### config.mk
export PLATFORM = ihp-sg13g2
export DESIGN_NAME = serial_adder
export DESIGN_NICKNAME = d
export VERILOG_FILES = /design/src/rtl/serial_adder_pkg.sv /design/src/rtl/serial_adder_full_adder.sv /design/src/rtl/serial_adder.sv
export SDC_FILE = /design/constraint.sdc
export NUM_CORES = 1
export LEC_CHECK = 0
export BUFFER_PORTS_ARGS = -buffer_cell sg13g2_buf_2
export CORE_MARGIN = 18
export CORE_UTILIZATION = 49
export DETAILED_ROUTE_END_ITERATION = 16
export GPL_TIMING_DRIVEN = 0
export PLACE_DENSITY_LB_ADDON = 0.1
export SLEW_MARGIN = 20
export SYNTH_ARGS = -nofsm -noshare
export SYNTH_HDL_FRONTEND = slang
export SYNTH_HIERARCHICAL = 1
export SYNTH_SLANG_ARGS = --single-unit
### constraint.sdc
create_clock -name clk -period 0.8 [get_ports clk]
set_input_delay 0.16 -clock clk [delete_from_list [all_inputs] [get_ports clk]]
set_output_delay 0.16 -clock clk [all_outputs]
set_load 0.02 [all_outputs]
### src/rtl/serial_adder_pkg.sv
// Shared types and defaults for the bit-serial adder.
package serial_adder_pkg;

  localparam int unsigned DEFAULT_WIDTH = 8;

  typedef enum logic [1:0] {
    IDLE = 2'd0,
    RUN  = 2'd1,
    DONE = 2'd2
  } state_e;

endpackage

### src/rtl/serial_adder_full_adder.sv
// Single-bit combinational full-adder cell.
module full_adder (
  input  logic a,
  input  logic b,
  input  logic c,
  output logic s,
  output logic co
);

  assign s  = a ^ b ^ c;
  assign co = (a & b) | (c & (a ^ b));

endmodule

### src/rtl/serial_adder.sv
// Bit-serial two's-complement adder: one full-adder cell, LSB first, WIDTH cycles per add.
module serial_adder
  import serial_adder_pkg::*;
#(
  parameter int unsigned WIDTH = DEFAULT_WIDTH
) (
  input  logic             clk,
  input  logic             rst_n,
  input  logic             start,
  input  logic [WIDTH-1:0] a,
  input  logic [WIDTH-1:0] b,
  input  logic             cin,
  output logic             busy,
  output logic             done,
  output logic [WIDTH-1:0] sum,
  output logic             cout,
  output logic             ovf
);

  localparam int unsigned CNT_W = (WIDTH > 1) ? $clog2(WIDTH) : 1;

  state_e           state_q, state_d;
  logic [WIDTH-1:0] sa_q, sa_d, sb_q, sb_d;
  logic [WIDTH-1:0] psum_q, psum_d, sum_q, sum_d;
  logic [CNT_W-1:0] cnt_q, cnt_d;
  logic             carry_q, carry_d;
  logic             cout_q, cout_d, ovf_q, ovf_d;
  logic             done_q, done_d, busy_q, busy_d;
  logic             fa_s, fa_co;

  full_adder u_fa (
    .a  (sa_q[0]),
    .b  (sb_q[0]),
    .c  (carry_q),
    .s  (fa_s),
    .co (fa_co)
  );

  always_comb begin
    state_d = state_q;
    sa_d    = sa_q;
    sb_d    = sb_q;
    psum_d  = psum_q;
    sum_d   = sum_q;
    cnt_d   = cnt_q;
    carry_d = carry_q;
    cout_d  = cout_q;
    ovf_d   = ovf_q;
    done_d  = 1'b0;
    case (state_q)
      IDLE, DONE: begin
        if (start) begin
          sa_d    = a;
          sb_d    = b;
          carry_d = cin;
          cnt_d   = '0;
          state_d = RUN;
        end else begin
          state_d = IDLE;
        end
      end
      RUN: begin
        psum_d  = {fa_s, psum_q[WIDTH-1:1]};
        sa_d    = {1'b0, sa_q[WIDTH-1:1]};
        sb_d    = {1'b0, sb_q[WIDTH-1:1]};
        carry_d = fa_co;
        cnt_d   = cnt_q + 1'b1;
        // Last bit: carry_q is the carry into the MSB, fa_co the carry out of it.
        if (cnt_q == CNT_W'(WIDTH - 1)) begin
          sum_d   = psum_d;
          cout_d  = fa_co;
          ovf_d   = carry_q ^ fa_co;
          done_d  = 1'b1;
          state_d = DONE;
        end
      end
      default: state_d = IDLE;
    endcase
    busy_d = (state_d == RUN);
  end

  always_ff @(posedge clk or negedge rst_n) begin
    if (!rst_n) begin
      state_q <= IDLE;
      sa_q    <= '0;
      sb_q    <= '0;
      psum_q  <= '0;
      sum_q   <= '0;
      cnt_q   <= '0;
      carry_q <= 1'b0;
      cout_q  <= 1'b0;
      ovf_q   <= 1'b0;
      done_q  <= 1'b0;
      busy_q  <= 1'b0;
    end else begin
      state_q <= state_d;
      sa_q    <= sa_d;
      sb_q    <= sb_d;
      psum_q  <= psum_d;
      sum_q   <= sum_d;
      cnt_q   <= cnt_d;
      carry_q <= carry_d;
      cout_q  <= cout_d;
      ovf_q   <= ovf_d;
      done_q  <= done_d;
      busy_q  <= busy_d;
    end
  end

  assign busy = busy_q;
  assign done = done_q;
  assign sum  = sum_q;
  assign cout = cout_q;
  assign ovf  = ovf_q;

endmodule

==> metrics.md <==
| Metric | Value |
|---|---|
| Status | finished with violations |
| Failing checks | setup timing |
| Post-synthesis cell type count | 21 |
| Gr usage total | 5.834% |
| CTS Buf Count | 9 |
| WS Path Type | register to register |
| Fin Clk Skew | 4.811 ps |
| Sequential Area | 1920 sq um |
| Hold_buf cts | 0 |
| Wire per inst | 27.16 um |
| Final setup violation count | 24 |
| Fmax achieved | 1151 MHz |
| Total Neg Setup Slack | -1096 ps |
| Yosys warns | 4 |
| CTS tree | built |
| Boundary Pins | 32 |
| Mapped cell area | 3177 sq um |
| DR pass1 iterations | 4 |
| Final Power | 8.486 mW |
| Critical path data arrival time | 980 ps |
| Clock sinks | 39 |
| Sequential element share of the synthesized area | 60.14% |
| # Max-Cap Violations | 0 |
| PwrDens | 2014 nW/um^2 |
| Hold Worst Slack | 109.4 ps |
| Slew headroom | 91.32% |
| Largest buffer count on any clock path | 2 |
| Worst slew pin tran | 217.6 ps |
| DP Worst Slack | -501.4 ps |
| Die height | 116.5 um |
| First-pass GRT wire length | 8.352 mm |
| Multi-input combinational cell area | 1154 sq um |
| DP Wirelength | 3.704 mm |
| Pin count of the biggest net entering global routing | 9 |
| Cell leakage power | 172.1 nW |
| CTS Root Cell | buf_4 |
| Remaining global-route overflow | 0 |
| Initial Util | 49.93% |
| Layout net count | 213 |
| GP Congestion | 0.4601 |
| Mean Syn Cell Area | 26.48 sq um |
| # rows | 21 |
| Via count | 1136 |
| DR vias/cell | 5.766 |
| Yosys top cell by area | dfrbpq_1 |
| Min Clock Period, post-route | 868.9 ps |
| Total core area | 6363 sq um |
| Routed wire length | 5.351 mm |
| Drt drc | 0 |
| Unrepaired setup endpoints after global routing | yes |
| Final Hold Fails | 0 |
| Max VDD drop | 0.01503 V |
| Later-pin clock latency in the skew report | 230 ps |
| Clock-pin transition on the worst setup and hold timing paths | 40 ps |
| Fraction of layout cells with a size suffix above 1 | 37.56% |
| Critical Path End Type | register |
| Cells after synthesis | 120 |
| Worst Path Required | 910 ps |
| Setup crit start kind | register |
| Synth-to-Final Area Change | 32.61% |
| Post-Syn Nets | 140 |
| # H-tree levels | 3 |
| Tcrit/Tclk final | 108.6% |
| Post-synth top area share | 60.14% |
| Die area | 13580 sq um |
| Diodes inserted | 0 |
| Slew Viols, Final | 0 |
| Tap cells | 0 |
| DIE WIDTH | 116.5 um |
| Synth top area cells | dfrbpq_1 (60%), mux2_1 (26%), buf_8 (2.2%) |
| Setup slack after layout | -68.87 ps |
| Vias in the first global route | 1272 |
| CP max FO | 3 |
| Max-fanout violation count | 0 |
| Initial drt markers | 40 |
| Layout fillers | 290 |
| Min-delay worst type | input port to register |
| Synth Register Bits | 39 |
| ANT nets after route | 0 |
| Initial antenna violation count | 0 |
| IO Port Bufs | 31 |
[Yosys cell counts]
| cell | n |
|---|---|
| a21o_1 | 1 |
| a21oi_1 | 3 |
| and2_2 | 1 |
| and3_1 | 1 |
| buf_4 | 3 |
| buf_8 | 3 |
| dfrbpq_1 | 39 |
| inv_1 | 2 |
| mux2_1 | 46 |
| mux2_2 | 3 |
| nand2_1 | 1 |
| nand2b_1 | 1 |
| nand2b_2 | 1 |
| nand3_1 | 3 |
| nor2_1 | 2 |
| nor2b_1 | 1 |
| nor2b_2 | 1 |
| nor3_1 | 1 |
| o21ai_1 | 4 |
| xnor2_1 | 2 |
| xor2_1 | 1 |
[placed cells by master, fill, tap and decap left out, types with 4 or more instances in the layout]
| master | count |
|---|---|
| mux2_1 | 46 |
| buf_2 | 36 |
| dfrbpq_1 | 34 |
| buf_1 | 22 |
| buf_4 | 9 |
| buf_8 | 8 |
| buf_16 | 7 |
| dfrbpq_2 | 5 |
| o21ai_1 | 4 |
[routing by layer]
layer,vias up,wire [um],track usage (%)
Metal1,604,-,-
Metal2,505,2897,15.37
Metal3,27,2331,8.731
Metal4,0,122,0.1398
Metal5,-,0,0
[worst paths after layout]
check,startpoint,end,slack (ps),depth (start not counted)
min in group asynchronous,rst_n,sum[0]$_DFFE_PN0P_,240,2
worst max register to register,cnt_q[1]$_DFFE_PN0P_,sum[4]$_DFFE_PN0P_,-70,5
max in group asynchronous,rst_n,sum[3]$_DFFE_PN0P_,90,4
worst min register to register,sa_q[7]$_DFFE_PN0P_,sa_q[7]$_DFFE_PN0P_,300,2
worst min-delay path,b[7],sb_q[7]$_DFFE_PN0P_,110,3
worst max-delay path,cnt_q[1]$_DFFE_PN0P_,sum[4]$_DFFE_PN0P_,-70,5
[per-stage QoR]
stage	utilization, %	instances	instance area [sq um]
3_3_place_gp	54.69	151	3480
4_1_cts	66.35	194	4222
5_1_grt	66.21	197	4213
3_5_place_dp	56.06	163	3567
6_report	66.21	197	4213
2_1_floorplan	-	120	3199
[power by group]
group / internal [mW] / switching [mW] / total, mW
combinational: 2.27 / 1.11 / 3.38
sequential: 3.85 / 0.318 / 4.16
clock: 0.486 / 0.455 / 0.942
total: 6.60 / 1.89 / 8.49
[cells by family after synthesis]
family | count (synthesis) | synth area share [%]
xor gates and xnor gates | 3 | 1.371
and+or+nand+nor | 13 | 3.998
DFF | 39 | 60.14
AOI/OAI and AO/OA | 8 | 2.399
buffers and inverters | 8 | 3.941
muxes | 49 | 28.16
[area by class of cell]
cell class / instances / share of cell area (%)
Buffer: 5 / 3.833
Sequential cell: 39 / 45.56
Multi-Input combinational cell: 73 / 27.39
Clock buffer: 14 / 3.962
Inverter: 2 / 0.2584
Clock inverter: 1 / 0.1292
Timing Repair Buffer: 63 / 18.86
[critical path: stages (launching register included)]
cell and delay, ps:
dfrbpq_2 190, and3_1 130, and2_2 120, buf_8 80
buf_1 70, mux2_1 150
[registers in the layout (all words and copies together) (netlist names)]
| name | flops |
|---|---|
| sa_q | 8 |
| sb_q | 8 |
| done | 1 |
| ovf | 1 |
| psum_q | 7 |
| sum | 8 |
| cnt_q | 3 |
| carry_q | 1 |
| cout | 1 |
| busy | 1 |
[what timing repair did]
action	4_1_cts	5_1_grt
pin swaps	6	2
setup buffers	16	6
resized for setup	41	7
endpoints found under the setup margin	44	44
Power figures use the tool's default switching activity.
